[src/rtl/dcsk_rx_frame_ctrl_if.sv]
// Payload stream from the frame controller to the downstream consumer.
// Valid/ready handshake; the word and its last flag travel together.
interface dcsk_rx_frame_ctrl_if;
    logic [31:0] Out_Word;
    logic        Out_Last;
    logic        Out_Valid;
    logic        Out_Ready;

    modport master (
        output Out_Word,
        output Out_Last,
        output Out_Valid,
        input  Out_Ready
    );

    modport slave (
        input  Out_Word,
        input  Out_Last,
        input  Out_Valid,
        output Out_Ready
    );
endinterface

[src/rtl/dcsk_rx_frame_ctrl.sv]
// DCSK receive frame controller: chip gating, spread-factor config with flush,
// sync hunt, length header parse and a small payload FIFO.
module dcsk_rx_frame_ctrl #(
    parameter int FIFO_DEPTH  = 4,
    parameter int TIMEOUT_CYC = 4096,
    parameter int FLUSH_CYC   = 2
) (
    input  logic                  Clk,
    input  logic                  N_Rst,
    input  logic                  En,
    input  logic                  Chip_Valid,
    input  logic [1:0]            Cfg_Spread_Factor_Sel,
    input  logic [31:0]           Cfg_Sync_Word,
    input  logic                  Cfg_Update,
    output logic                  Demod_Valid,
    output logic [1:0]            Demod_Spread_Factor_Sel,
    output logic                  Demod_Rst_N,
    input  logic [31:0]           Demod_Out_Data,
    input  logic                  Demod_Valid_Data,
    dcsk_rx_frame_ctrl_if.master  Out_If,
    output logic                  Frame_Start,
    output logic                  Frame_Err,
    output logic                  Overflow,
    output logic                  Busy
);

    localparam int AW = $clog2(FIFO_DEPTH);
    localparam int TW = $clog2(TIMEOUT_CYC + 1);
    localparam int FW = $clog2(FLUSH_CYC + 1);

    typedef enum logic [1:0] {IDLE, HUNT, HEADER, PAYLOAD} state_t;

    state_t       r_state;
    state_t       w_next;
    logic [7:0]   r_rem;
    logic [TW-1:0] r_tmo;
    logic [FW-1:0] r_flush_cnt;
    logic         r_demod_rst_n;
    logic [1:0]   r_sel;
    logic [1:0]   r_pend_sel;
    logic         r_pend;
    logic         r_start;
    logic         r_err;
    logic         r_ovf;
    logic [32:0]  r_mem [FIFO_DEPTH];
    logic [AW:0]  r_wr;
    logic [AW:0]  r_rd;

    logic       w_dv;
    logic       w_busy;
    logic       w_tmo;
    logic       w_start;
    logic       w_err;
    logic       w_enter_hunt;
    logic       w_new_pend;
    logic [1:0] w_new_sel;
    logic       w_apply;
    logic       w_full;
    logic       w_empty;
    logic       w_pop;
    logic       w_push_req;
    logic       w_push;
    logic       w_drop;

    // Words arriving while the demodulator is held in flush are garbage.
    assign w_dv   = Demod_Valid_Data & r_demod_rst_n;
    assign w_busy = (r_state == HEADER) || (r_state == PAYLOAD);
    assign w_tmo  = w_busy & ~w_dv & (r_tmo == TW'(TIMEOUT_CYC - 1));

    always_comb begin
        w_next  = r_state;
        w_start = 1'b0;
        w_err   = 1'b0;
        if (!En) begin
            w_next = IDLE;
        end else begin
            unique case (r_state)
                IDLE: begin
                    if (r_demod_rst_n) w_next = HUNT;
                end
                HUNT: begin
                    if (w_dv && Demod_Out_Data == Cfg_Sync_Word)
                        w_next = HEADER;
                end
                HEADER: begin
                    if (w_dv) begin
                        if (Demod_Out_Data[7:0] == 8'd0) begin
                            w_err  = 1'b1;
                            w_next = HUNT;
                        end else begin
                            w_start = 1'b1;
                            w_next  = PAYLOAD;
                        end
                    end else if (w_tmo) begin
                        w_err  = 1'b1;
                        w_next = HUNT;
                    end
                end
                PAYLOAD: begin
                    if (w_dv) begin
                        if (r_rem == 8'd1) w_next = HUNT;
                    end else if (w_tmo) begin
                        w_err  = 1'b1;
                        w_next = HUNT;
                    end
                end
                default: w_next = IDLE;
            endcase
        end
    end

    // A config request in mid-frame waits for the next HUNT entry.
    assign w_enter_hunt = (w_next == HUNT) && (r_state != HUNT);
    assign w_new_pend   = Cfg_Update | r_pend;
    assign w_new_sel    = Cfg_Update ? Cfg_Spread_Factor_Sel : r_pend_sel;
    assign w_apply      = (Cfg_Update & ~w_busy) | (w_new_pend & w_enter_hunt);

    assign w_empty    = (r_wr == r_rd);
    assign w_full     = (r_wr[AW] != r_rd[AW]) &&
                        (r_wr[AW-1:0] == r_rd[AW-1:0]);
    assign w_pop      = ~w_empty & Out_If.Out_Ready;
    assign w_push_req = (r_state == PAYLOAD) & w_dv;
    assign w_push     = w_push_req & (~w_full | w_pop);
    assign w_drop     = w_push_req & w_full & ~w_pop;

    always_ff @(posedge Clk or negedge N_Rst) begin
        if (!N_Rst) begin
            r_state       <= IDLE;
            r_rem         <= '0;
            r_tmo         <= '0;
            r_flush_cnt   <= FW'(FLUSH_CYC);
            r_demod_rst_n <= 1'b0;
            r_sel         <= 2'b00;
            r_pend_sel    <= 2'b00;
            r_pend        <= 1'b0;
            r_start       <= 1'b0;
            r_err         <= 1'b0;
            r_ovf         <= 1'b0;
            r_wr          <= '0;
            r_rd          <= '0;
            for (int i = 0; i < FIFO_DEPTH; i++) r_mem[i] <= '0;
        end else begin
            r_state <= w_next;
            r_start <= w_start;
            r_err   <= w_err;

            if (r_state == HEADER && w_dv)
                r_rem <= Demod_Out_Data[7:0];
            else if (w_push_req)
                r_rem <= r_rem - 8'd1;

            if (!w_busy || w_dv)
                r_tmo <= '0;
            else
                r_tmo <= r_tmo + TW'(1);

            if (w_apply) begin
                r_sel  <= w_new_sel;
                r_pend <= 1'b0;
            end else if (Cfg_Update) begin
                r_pend_sel <= Cfg_Spread_Factor_Sel;
                r_pend     <= 1'b1;
            end

            if (w_apply) begin
                r_flush_cnt   <= FW'(FLUSH_CYC);
                r_demod_rst_n <= 1'b0;
            end else if (r_flush_cnt != '0) begin
                r_flush_cnt   <= r_flush_cnt - FW'(1);
                r_demod_rst_n <= (r_flush_cnt == FW'(1));
            end else begin
                r_demod_rst_n <= 1'b1;
            end

            r_ovf <= (r_ovf & ~Cfg_Update) | w_drop;

            if (w_push) begin
                r_mem[r_wr[AW-1:0]] <= {(r_rem == 8'd1), Demod_Out_Data};
                r_wr <= r_wr + 1'b1;
            end
            if (w_pop) r_rd <= r_rd + 1'b1;
        end
    end

    assign Demod_Valid = Chip_Valid & En & r_demod_rst_n & (r_state != IDLE);
    assign Demod_Spread_Factor_Sel = r_sel;
    assign Demod_Rst_N = r_demod_rst_n;
    assign Out_If.Out_Word  = r_mem[r_rd[AW-1:0]][31:0];
    assign Out_If.Out_Last  = r_mem[r_rd[AW-1:0]][32];
    assign Out_If.Out_Valid = ~w_empty;
    assign Frame_Start = r_start;
    assign Frame_Err   = r_err;
    assign Overflow    = r_ovf;
    assign Busy        = w_busy;

endmodule

[src/flat_wrapper.sv]
// flat-port wrapper written by rule: the top's interface ports become plain ports
module dcsk_rx_frame_ctrl_flat 
#(
    parameter int FIFO_DEPTH  = 4,
    parameter int TIMEOUT_CYC = 4096,
    parameter int FLUSH_CYC   = 2
)
  (Clk, N_Rst, En, Chip_Valid, Cfg_Spread_Factor_Sel, Cfg_Sync_Word, Cfg_Update, Demod_Valid, Demod_Spread_Factor_Sel, Demod_Rst_N, Demod_Out_Data, Demod_Valid_Data, Frame_Start, Frame_Err, Overflow, Busy, Out_If_Out_Word, Out_If_Out_Last, Out_If_Out_Valid, Out_If_Out_Ready);
  dcsk_rx_frame_ctrl_if Out_If_i ();
  input  logic Clk;
  input  logic N_Rst;
  input  logic En;
  input  logic Chip_Valid;
  input  logic [1:0] Cfg_Spread_Factor_Sel;
  input  logic [31:0] Cfg_Sync_Word;
  input  logic Cfg_Update;
  output logic Demod_Valid;
  output logic [1:0] Demod_Spread_Factor_Sel;
  output logic Demod_Rst_N;
  input  logic [31:0] Demod_Out_Data;
  input  logic Demod_Valid_Data;
  output logic Frame_Start;
  output logic Frame_Err;
  output logic Overflow;
  output logic Busy;
  output wire logic [$bits(Out_If_i.Out_Word)-1:0] Out_If_Out_Word;
  output wire logic [$bits(Out_If_i.Out_Last)-1:0] Out_If_Out_Last;
  output wire logic [$bits(Out_If_i.Out_Valid)-1:0] Out_If_Out_Valid;
  input wire logic [$bits(Out_If_i.Out_Ready)-1:0] Out_If_Out_Ready;
  assign Out_If_Out_Word = Out_If_i.Out_Word;
  assign Out_If_Out_Last = Out_If_i.Out_Last;
  assign Out_If_Out_Valid = Out_If_i.Out_Valid;
  assign Out_If_i.Out_Ready = Out_If_Out_Ready;
  dcsk_rx_frame_ctrl #(.FIFO_DEPTH(FIFO_DEPTH), .TIMEOUT_CYC(TIMEOUT_CYC), .FLUSH_CYC(FLUSH_CYC)) u_core (.Clk(Clk), .N_Rst(N_Rst), .En(En), .Chip_Valid(Chip_Valid), .Cfg_Spread_Factor_Sel(Cfg_Spread_Factor_Sel), .Cfg_Sync_Word(Cfg_Sync_Word), .Cfg_Update(Cfg_Update), .Demod_Valid(Demod_Valid), .Demod_Spread_Factor_Sel(Demod_Spread_Factor_Sel), .Demod_Rst_N(Demod_Rst_N), .Demod_Out_Data(Demod_Out_Data), .Demod_Valid_Data(Demod_Valid_Data), .Out_If(Out_If_i), .Frame_Start(Frame_Start), .Frame_Err(Frame_Err), .Overflow(Overflow), .Busy(Busy));
endmodule
[config.mk]
export PLATFORM = asap7
export DESIGN_NAME = dcsk_rx_frame_ctrl_flat
export DESIGN_NICKNAME = d
export VERILOG_FILES = /design/src/rtl/dcsk_rx_frame_ctrl_if.sv /design/src/rtl/dcsk_rx_frame_ctrl.sv /design/src/flat_wrapper.sv
export SDC_FILE = /design/constraint.sdc
export NUM_CORES = 1
export LEC_CHECK = 0
export BUFFER_PORTS_ARGS = -buffer_cell BUFx2_ASAP7_75t_R
export CORE_UTILIZATION = 60
export CORNER = WC
export DETAILED_ROUTE_END_ITERATION = 8
export PLACE_DENSITY = 0.79
export SLEW_MARGIN = 20
export SYNTH_ARGS = -nofsm -noshare
export SYNTH_HDL_FRONTEND = slang
export SYNTH_SLANG_ARGS = --single-unit
[constraint.sdc]
# times in ps, capacitances in fF
create_clock -name Clk -period 721 [get_ports Clk]
set_clock_uncertainty 5 [all_clocks]
set_input_delay 144.2 -clock Clk [delete_from_list [all_inputs] [get_ports Clk]]
set_output_delay 144.2 -clock Clk [all_outputs]
set_load 10 [all_outputs]
==> results_dict.tcl, run 1 <==
set metrics [dict create \
    fp.coreArea_sq_um 222 \
    fp-row-count 55 \
    grt_overflow_total 0 \
    global_route_usage_over_all_layers 0.118 \
    hold_violations 0 \
    routed-wl-m4_um 365 \
    syn-mean-instance-area_sq_um 0.146 \
    switching_share 0.433 \
    yosys_most_used_dff "DFFASRHQNx1" \
    final_layout_size_suffix_gt1_frac 0.299 \
    worst_slew_pin_slew_ps 205 \
    drc 0 \
    number_of_global_route_vias_before_repair 8588 \
    place.detailed.instances 1276 \
    critPathKind "flop to output pin" \
    power.ir.vdd_worst_mv 2.46 \
    critPathLaunchType "flop" \
    clock-sinks 172 \
    cp_data_arrival_time_ps 559 \
    cell_internal_pwr_uw 415 \
    timing.max_cap.violations 0 \
    portBuffers 114 \
    postSynthRegisterBits 172 \
    cts-hold-fix-buffers 0 \
    worst_hold_path_type "primary input to asynchronous set/reset pin" \
    combPwrFrac 0.485 \
    drt_wl_total_um 2760 \
    final-setup-viol-count 0 \
    dp_hpwl_um 1840 \
    final_cell_count_no_fill 1311 \
    finalWorstPathRequiredPeriod_ps 708 \
    power.static_leakage_uw 1.59 \
    slew_headroom 0.358 \
    setup_total_negative_slack_ps 0 \
    antenna_cells 0 \
    finish.net_count 1262 \
    cts_htree_levels 4 \
    top_family_by_delay_on_critical_path "buffers and inverters" \
    cellPowerDensity_nw_per_um2 4670 \
    most_frequent_cells_in_the_layout "DFFASRHQNx1 (172), TIEHIx1 (172), NAND2x1 (118)" \
    drt_iter0_markers 278 \
    syn_inst 927 \
    routed_via_density 7.28 \
    grt_pass1_wl_um 4370 \
    dieArea_sq_um 289 \
    final_min_period_over_clock_period 0.982 \
    path_clk_slew_ps 26 \
    worst_path_largest_cell_delay_ps 102 \
    synthDistinctLibCells 33 \
    antenna_violating_nets_post_route 0 \
    yosysWarnings 1 \
    insertion_delay_ps 127 \
    clock_group_share_of_total_power 0.249 \
    path_buf_inv 4 \
    largest_net_degree_at_the_start_of_global_routing 91 \
    status "complete, no violations" \
    worst-endpoint-required_ps 572 \
    maximum_number_of_buffers_from_clock_root_to_sink 2 \
    timing.critical_path.to_type "output pin" \
    post-layout-total-power_uw 736 \
    pin_count 115 \
    max_freq_mhz 1410 \
    dieWidth_um 17.0 \
    tritoncts.num_buffers 17 \
    initial_core_util 0.608 \
    synth_sequential_area_ratio 0.483 \
    fillCellCount 1201 \
    crit_slowest_cell "DFFASRHQNx1" \
    drt_first_pass_iters 4 \
    share_seq_of_total_power 0.267 \
    cts-root-buf "BUFx4" \
    floorplan.die.height_um 17.0 \
    report.final.slew_viol_count 0 \
    dr.max_layer_used "M5" \
    cp_dominant_cell_by_count "BUFx16f" \
    critical_path_cell_by_cell "BUFx5 -> BUFx16f -> BUFx16f -> OA211x2 -> AO21x1 -> BUFx2" \
    switchingPower_uw 319 \
    tritoncts "done" \
    asyncSetResetFlopFracSynth 1.00 \
    routed_length_on_m2_um 969 \
    gp_congestion 0.577 \
    syn2layout_area_growth_pct 16.5 \
    vias 9550 \
    avgRoutedWirePerCell_um 2.10 \
    wl_m3_um 1350 \
    cp_max_fo 41 \
    synthesis.area_sq_um 135 \
]
[cells by family (layout without fill, tap and decap cells)]
| family | Yosys count | after routing | share of synthesized area |
|---|---|---|---|
| flops | 172 | 172 | 0.483 |
| other cells | 1 | 172 | 0.000324 |
| xor+xnor | 26 | 26 | 0.0309 |
| simple gates | 287 | 287 | 0.189 |
| compound gates | 301 | 301 | 0.235 |
| buf+inv | 140 | 243 | 0.0624 |
[routing by layer]
metal,vias to the layer above,global-route usage
M2,5285,0.292
M5,0,0.0274
M7,-,0
M6,0,0
M4,81,0.0331
M3,728,0.231
M1,3456,-
[timing repair]
action	CTS	global route
setup buffers	0	1
setup endpoints to repair	0	14
gates resized for setup	0	8
[stage by stage]
stage | worst slack, ps | cell area [sq um] | hold slack, ps | utilization
6_report | 13.0 | 157 | 16.6 | 0.708
5_1_grt | -0.901 | 157 | 8.93 | 0.708
4_1_cts | 5.36 | 156 | 39.4 | 0.703
3_5_place_dp | 81.9 | 151 | 76.9 | 0.679
3_3_place_gp | 88.3 | 151 | 78.6 | 0.679
2_1_floorplan | 156 | 143 | 72.1 | -
[path summary, 6_finish.rpt]
path | from | end | slack, ps | cells after the start
min in group Clk | Cfg_Spread_Factor_Sel[0] | u_core.r_pend_sel[0] | 47 | 3
hold reg to reg | u_core.r_flush_cnt[0] | u_core.r_flush_cnt[1] | 76 | 1
hold / removal | N_Rst | u_core.r_mem[43] | 17 | 1
setup reg to reg | u_core.Demod_Rst_N | u_core.r_mem[69] | 121 | 8
setup / recovery | u_core.r_rd[1] | Out_If_Out_Word[10] | 13 | 6
max in group asynchronous | N_Rst | u_core.r_mem[27] | 541 | 2
[synthesized netlist by cell type, types with 4 or more instances]
master | instances | area share
DFFASRHQNx1 | 172 | 0.48
NAND2x1 | 118 | 0.076
AO21x1 | 109 | 0.071
NOR2x1 | 75 | 0.049
INVx1 | 73 | 0.024
OA21x2 | 73 | 0.055
BUFx2 | 51 | 0.028
OA211x2 | 39 | 0.034
OR2x2 | 39 | 0.025
OAI21x1 | 37 | 0.032
AND3x1 | 21 | 0.014
XOR2x2 | 18 | 0.021
OAI22x1 | 11 | 0.012
AND2x2 | 9 | 0.0058
AO221x1 | 9 | 0.0097
OR4x1 | 9 | 0.0068
AOI21x1 | 8 | 0.0069
OR3x1 | 8 | 0.0052
XNOR2x2 | 8 | 0.0095
AO22x1 | 7 | 0.0068
BUFx3 | 7 | 0.0045
INVx2 | 4 | 0.0017
OR5x1 | 4 | 0.0035
[power groups by stage]
stage | Sequential, uW | Combinational (uW) | Clock [uW]
6_report | 196 | 356 | 183
4_1_cts | 197 | 347 | 183
3_5_place_dp | 201 | 346 | 0
5_1_grt | 196 | 369 | 190
2_1_floorplan | 200 | 285 | 0
3_3_place_gp | 201 | 345 | 0
[sequential cells by signal, indices dropped and copies added, names as in the netlist, 3 cells and up]
signal / cells
u_core.r_mem: 132
u_core.r_tmo: 13
u_core.r_rem: 8
u_core.r_rd: 3
u_core.r_wr: 3
[worst reg2reg max path, delay by kind of cell (launching register included)]
kind	cells	stage delay [ps]
and+or+nand+nor	5	334
buffers and inverters	2	107
DFF	1	104
AOI/OAI and AO/OA	1	40
[final cells by class]
class	instances	area [sq um]	share of cell area
tap	110	3.21	0.0204
multi-input combinational	614	61.4	0.390
clock buffer	21	4.02	0.0256
timing repair buffer	135	11.3	0.0717
sequential	172	65.2	0.414
tie	172	7.52	0.0478
clock inverter	10	1.20	0.00760
inverter	77	3.47	0.0221
Note: power is estimated with default switching activity, not from simulation.
==> run 2: changes to the inputs <==
ABC_AREA = 1   (was not set)
PLACE_DENSITY = 0.78   (was 0.79)
==> run 2 against run 1 <==
Compared with the run above: clock power grew 2%; sequential power is essentially flat; via count grew 10%; critical path type unchanged; largest cell class is now multi-input combinational cells.
==> results_dict.tcl, run 2 <==
set metrics [dict create \
    dieArea_sq_um 319 \
    cell_internal_pwr_uw 388 \
    cts_htree_levels 4 \
    tritoncts "done" \
    final_min_period_over_clock_period 0.956 \
    combPwrFrac 0.474 \
    number_of_global_route_vias_before_repair 9548 \
    share_seq_of_total_power 0.270 \
    setup_total_negative_slack_ps 0 \
    largest_net_degree_at_the_start_of_global_routing 92 \
    cp_max_fo 17 \
    drc 0 \
    max_freq_mhz 1450 \
    power.ir.vdd_worst_mv 3.14 \
    antenna_violating_nets_post_route 0 \
    syn2layout_area_growth_pct 13.4 \
    cp_data_arrival_time_ps 540 \
    pin_count 115 \
    biggestRegsByFlops "u_core.r_mem x132, u_core.r_tmo x13, u_core.r_rem x8" \
    multi_input_comb_area_sq_um 71.1 \
    yosysTopAreaCellShare 0.432 \
    timing.max_cap.violations 0 \
    groute.layer.m2.usage 0.301 \
    worst-endpoint-required_ps 572 \
    synth_sequential_area_ratio 0.432 \
    largest-register "u_core.r_mem" \
    ff2ff_path_depth 7 \
    grtUsagem4 0.0335 \
    finish.net_count 1435 \
    utilization 0.691 \
    yosys.cell_count.top_type "NOR2x1" \
    leading_cell_type_in_the_layout_fill_and_taps_excluded "NOR2x1" \
    synthDistinctLibCells 36 \
    vias 10600 \
    grt_pass1_wl_um 4940 \
    clock-sinks 172 \
    syn_inst 1114 \
    initial_core_util 0.609 \
    worst-r2r-setup-slack_ps 136 \
    dpl-instance-area_sq_um 165 \
    register_area_sq_um 65.2 \
    critPathLaunchType "flop" \
    fillCellCount 1364 \
    detailedPlace.worstSlack_ps 98.8 \
    worst_slew_pin_slew_ps 235 \
    drt_first_pass_iters 4 \
    postSynthRegisterBits 172 \
    yosysWarnings 1 \
    antenna_cells 0 \
    rsz0062_at_grt "false" \
    dieWidth_um 17.9 \
    drt_wl_total_um 3140 \
    cellPowerDensity_nw_per_um2 4250 \
    slew_headroom 0.264 \
    grt_overflow_total 0 \
    path_clk_slew_ps 26 \
    tritoncts.num_buffers 17 \
    post-cts-setup-buffer-count 0 \
    global_route_usage_over_all_layers 0.120 \
    global_route.usage.m3 0.233 \
    insertion_delay_ps 128 \
    asyncSetResetFlopFracSynth 1.00 \
    fp-row-count 58 \
    clock_group_share_of_total_power 0.257 \
    switchingPower_uw 338 \
    synthesis.area_sq_um 151 \
    cts-root-buf "BUFx4" \
    final_area_sq_um 171 \
    crit-reg2reg-launch "u_core.r_state[1]" \
    final-setup-viol-count 0 \
    gp_congestion 0.578 \
    finalWorstPathRequiredPeriod_ps 689 \
    r2r_end "u_core.r_mem[17]" \
    synth.largest_area_cell "DFFASRHQNx1" \
    syn-mean-instance-area_sq_um 0.136 \
    status "complete, no violations" \
    report.final.slew_viol_count 0 \
    floorplan.die.height_um 17.9 \
    dp_hpwl_um 2280 \
    largest_reg_flops 132 \
    maximum_number_of_buffers_from_clock_root_to_sink 2 \
    yosys_most_used_dff "DFFASRHQNx1" \
    most_frequent_cells_in_the_layout "NOR2x1 (190), AO21x1 (177), DFFASRHQNx1 (172), TIEHIx1 (172), INVx1 (160)" \
    switching_share 0.465 \
    critPathKind "flop to output pin" \
    busiest_layer_in_global_routing "M2" \
    power.static_leakage_uw 1.60 \
    fp.coreArea_sq_um 248 \
    drt_iter0_markers 334 \
    final_critical_path_setup_slack_ps 31.6 \
    post-layout-total-power_uw 728 \
    yosys-top-cells-count "NOR2x1 (190), AO21x1 (177), DFFASRHQNx1 (172), INVx1 (162), NAND2x1 (87)" \
    timing.critical_path.to_type "output pin" \
    worst_hold_path_type "primary input to asynchronous set/reset pin" \
    routed_via_density 7.08 \
    hold_violations 0 \
    final_layout_size_suffix_gt1_frac 0.160 \
    portBuffers 114 \
    post_synth_main_area_contributors "DFFASRHQNx1 (43%), NOR2x1 (11%), AO21x1 (10%), NAND2x1 (5.0%), INVx1 (4.7%)" \
    avgRoutedWirePerCell_um 2.10 \
]
-- run 2: cell count changes in the layout (fill, tap and decap cells not counted), sizes merged, moves of 38 or more --
cell   before  now
OA21       73    4
NOR2       75  194
OR2        39    0
OA211      39    1
AO21      109  177
INV        86  181
-- run 2: power groups by stage --
stage | Sequential [uW] | Clock, uW | Combinational, uW
floorplan | 198 | 0 | 280
global placement | 200 | 0 | 346
detailed placement | 200 | 0 | 346
CTS | 196 | 187 | 348
global route | 196 | 195 | 358
finish | 196 | 187 | 345
-- run 2: layout make-up --
type                    instances  share of cell area
well taps                     116              0.0198
inverters                     175              0.0464
clock inverters                11              0.0129
flip-flops and latches        172               0.381
repair buffers                130              0.0584
clock buffers                  20              0.0225
multi-input cells             694               0.415
tie cells                     172              0.0440
-- run 2: what timing repair did --
action | in CTS | in global routing
resized for setup | 1 | 2
hold buffers | 0 | 0
endpoints found under the setup margin | 2 | 13
-- run 2: routing by layer --
layer / share of wire / up-vias / wire length (um)
M1: - / 3932 / -
M2: 0.37 / 5782 / 1150
M3: 0.48 / 755 / 1500
M4: 0.13 / 83 / 408
M5: 0.026 / 0 / 81
M6: 0 / 0 / 0
M7: 0 / - / 0
-- run 2: logic make-up (layout without fill, tap and decap cells) --
logic type      after synthesis  in the layout  share of synthesized area
other cells                   1            172                   0.000290
compound gates              328            328                      0.236
buf+inv                     247            336                     0.0972
flops                       172            172                      0.432
simple gates                342            342                      0.208
xor+xnor                     24             24                     0.0260
-- run 2: worst max-delay path by stage --
| stage | from | end | slack (ps) | cells past startpoint |
|---|---|---|---|---|
| 3_3_place_gp | Demod_Valid_Data | u_core.r_mem[20] | 106 | 8 |
| 4_1_cts | u_core.r_rd[1] | Out_If_Out_Word[0] | 14 | 5 |
| 3_5_place_dp | Demod_Valid_Data | u_core.r_mem[17] | 99 | 8 |
| 6_report | u_core.r_rd[0] | Out_If_Out_Word[8] | 32 | 5 |
| 5_1_grt | u_core.r_rd[0] | Out_If_Out_Word[8] | 7 | 5 |
| 2_1_floorplan | u_core.r_rd[0] | Out_If_Out_Word[10] | 189 | 5 |
-- run 2: critical path, stage by stage, from the launching register on --
cell	delay, ps
DFFASRHQNx1	131
INVx4	63
NOR2x1	33
BUFx2	65
AO221x1	60
BUFx2	57
-- run 2: stage by stage --
step / instances / hold slack [ps]
after global routing: 1490 / 28.9
after detailed placement: 1459 / 78.1
after floorplan: 1285 / 74.5
final: 1490 / 28.5
after CTS: 1490 / 36.1
after global placement: 1459 / 77.4
==> run 3: changes to the inputs <==
CORE_ASPECT_RATIO = 0.8   (was not set)
CORE_MARGIN = 1   (was not set)
RECOVER_POWER = 25   (was not set)
==> run 3 against run 2 <==
Compared with the run above: the flow now finishes with violations (max-slew violations); non-clock buffer count grew 3; sequential share of layout area grew 0.13 points; via count grew 2.8%; sequential power is essentially flat; register-to-register slack lost 27 ps; count of clock-buffer cells in the layout shrank 1; final cell count shrank 0.54%; worst hold slack gained 24 ps; combinational power is essentially flat; largest cell class unchanged.
==> results_dict.tcl, run 3 (synthesis results as in run 2) <==
set metrics [dict create \
    routed_via_density 7.32 \
    finalWorstPathRequiredPeriod_ps 677 \
    setup_total_negative_slack_ps 0 \
    cts-root-buf "BUFx4" \
    final_cell_count_no_fill 1482 \
    final_layout_size_suffix_gt1_frac 0.163 \
    antenna_violating_nets_post_route 0 \
    drt_wl_total_um 3240 \
    largest_reg_flops 132 \
    report.final.slew_viol_count 83 \
    finish.net_count 1438 \
    power.static_leakage_uw 1.60 \
    rsz0062_at_grt "false" \
    hold_ws_ps 52.0 \
    cp_data_arrival_time_ps 527 \
    violations_in_the_final_reports "max-slew violations" \
    power.ir.vdd_worst_mv 2.09 \
    cts_htree_levels 4 \
    clock-sinks 172 \
    fp-row-count 52 \
    cp_max_fo 34 \
    vias 10800 \
    floorplan.die.height_um 16.2 \
    maximum_number_of_buffers_from_clock_root_to_sink 2 \
    biggestRegsByFlops "u_core.r_mem x132, u_core.r_tmo x13, u_core.r_rem x8" \
    dieWidth_um 19.7 \
    tritoncts.num_buffers 17 \
    switchingPower_uw 345 \
    largest_net_degree_at_the_start_of_global_routing 83 \
    dieArea_sq_um 319 \
    tritoncts "done" \
    grt_overflow_total 0 \
    combPwrFrac 0.475 \
    portBuffers 114 \
    groute.layer.m2.usage 0.312 \
    final_area_sq_um 171 \
    path_clk_slew_ps 28 \
    worst_hold_path_type "primary input to flop" \
    critPathLaunchType "flop" \
    timing.max_cap.violations 0 \
    global_route_usage_over_all_layers 0.124 \
    cts-hold-fix-buffers 0 \
    critPathKind "flop to output pin" \
    initial_core_util 0.609 \
    switching_share 0.472 \
    dp_hpwl_um 2320 \
    worst_slew_pin_slew_ps 582 \
    busiest_layer_in_global_routing "M2" \
    cell_internal_pwr_uw 384 \
    worst-endpoint-required_ps 572 \
    hold_violations 0 \
    status "complete, but fails checks" \
    share_seq_of_total_power 0.268 \
    number_of_global_route_vias_before_repair 9602 \
    most_frequent_cells_in_the_layout "NOR2x1 (190), AO21x1 (177), DFFASRHQNx1 (172), TIEHIx1 (172), INVx1 (160)" \
    cellPowerDensity_nw_per_um2 4280 \
    grt_pass1_wl_um 5040 \
    slew_headroom -0.819 \
    drc 0 \
    insertion_delay_ps 127 \
    leading_cell_type_in_the_layout_fill_and_taps_excluded "NOR2x1" \
    global_route.usage.m3 0.231 \
    drt_iter0_markers 304 \
    place.detailed.instances 1448 \
    final_min_period_over_clock_period 0.938 \
    max_freq_mhz 1480 \
    clock_group_share_of_total_power 0.257 \
    grtUsagem4 0.0404 \
    syn2layout_area_growth_pct 13.0 \
    timing.critical_path.to_type "output pin" \
    pin_count 115 \
    antenna_cells 0 \
    fillCellCount 1334 \
    final-setup-viol-count 0 \
    largest-register "u_core.r_mem" \
    avgRoutedWirePerCell_um 2.18 \
    dpl-instance-area_sq_um 165 \
    post-layout-total-power_uw 731 \
    drt_first_pass_iters 4 \
    gp_congestion 0.589 \
    fp.coreArea_sq_um 248 \
]
[run 3: metrics by stage]
| stage | util | worst slack (ps) |
|---|---|---|
| floorplan | - | 189 |
| global placement | 0.665 | 103 |
| detailed placement | 0.665 | 101 |
| CTS | 0.688 | 5.73 |
| global route | 0.688 | 26.6 |
| finish | 0.688 | 44.5 |
[run 3: timing repair]
| action | CTS | global route |
|---|---|---|
| setup buffers | 0 | 2 |
| pin swaps | 0 | 0 |
| endpoints found under the setup margin | 30 | 31 |
| gates cloned | 0 | 0 |
| hold endpoints to repair | 0 | 0 |
| resized for setup | 2 | 1 |
[run 3: power groups by stage]
stage	Combinational (uW)	Clock [uW]	Sequential [uW]
after floorplan	280	0	198
after global placement	343	0	201
after detailed placement	345	0	202
after CTS	346	188	197
after global routing	360	195	196
final	347	188	196
[run 3: area by class of cell]
| cell class | count | area, sq um | share of cell area |
|---|---|---|---|
| Timing Repair Buffer | 133 | 10.1 | 0.0592 |
| Inverter | 175 | 7.93 | 0.0465 |
| Tap cell | 104 | 3.03 | 0.0178 |
| Multi-Input combinational cell | 694 | 71.1 | 0.417 |
| Sequential cell | 172 | 65.2 | 0.382 |
| Clock buffer | 19 | 3.62 | 0.0212 |
| Clock inverter | 13 | 2.11 | 0.0124 |
| Tie cell | 172 | 7.52 | 0.0441 |
[run 3: critical path, stage by stage, from the launching register on]
cell and delay [ps]:
DFFASRHQNx1 124, INVx3 89, AO21x1 51, AOI21x1 14
AO221x1 58, BUFx2 59
[run 3: metal layers]
layer,routed length [um],part of all wire,vias to the layer above
M1,-,-,3939
M2,1160,0.36,5921
M3,1470,0.45,901
M4,507,0.16,84
M5,102,0.032,2
M6,0,0,0
M7,0,0,-
[run 3: worst paths after layout]
kind / slack [ps] / to / depth (start not counted) / start
min in group asynchronous: 140 / u_core.r_flush_cnt[0] / 1 / N_Rst
worst max-delay path: 44 / Out_If_Out_Word[3] / 5 / u_core.r_rd[1]
worst min-delay path: 52 / u_core.r_mem[19] / 2 / Demod_Out_Data[19]
worst min register to register: 78 / u_core.r_tmo[11] / 1 / u_core.r_tmo[11]
max in group asynchronous: 226 / u_core.r_mem[19] / 2 / N_Rst
worst max register to register: 109 / u_core.r_mem[5] / 9 / u_core.r_rd[0]
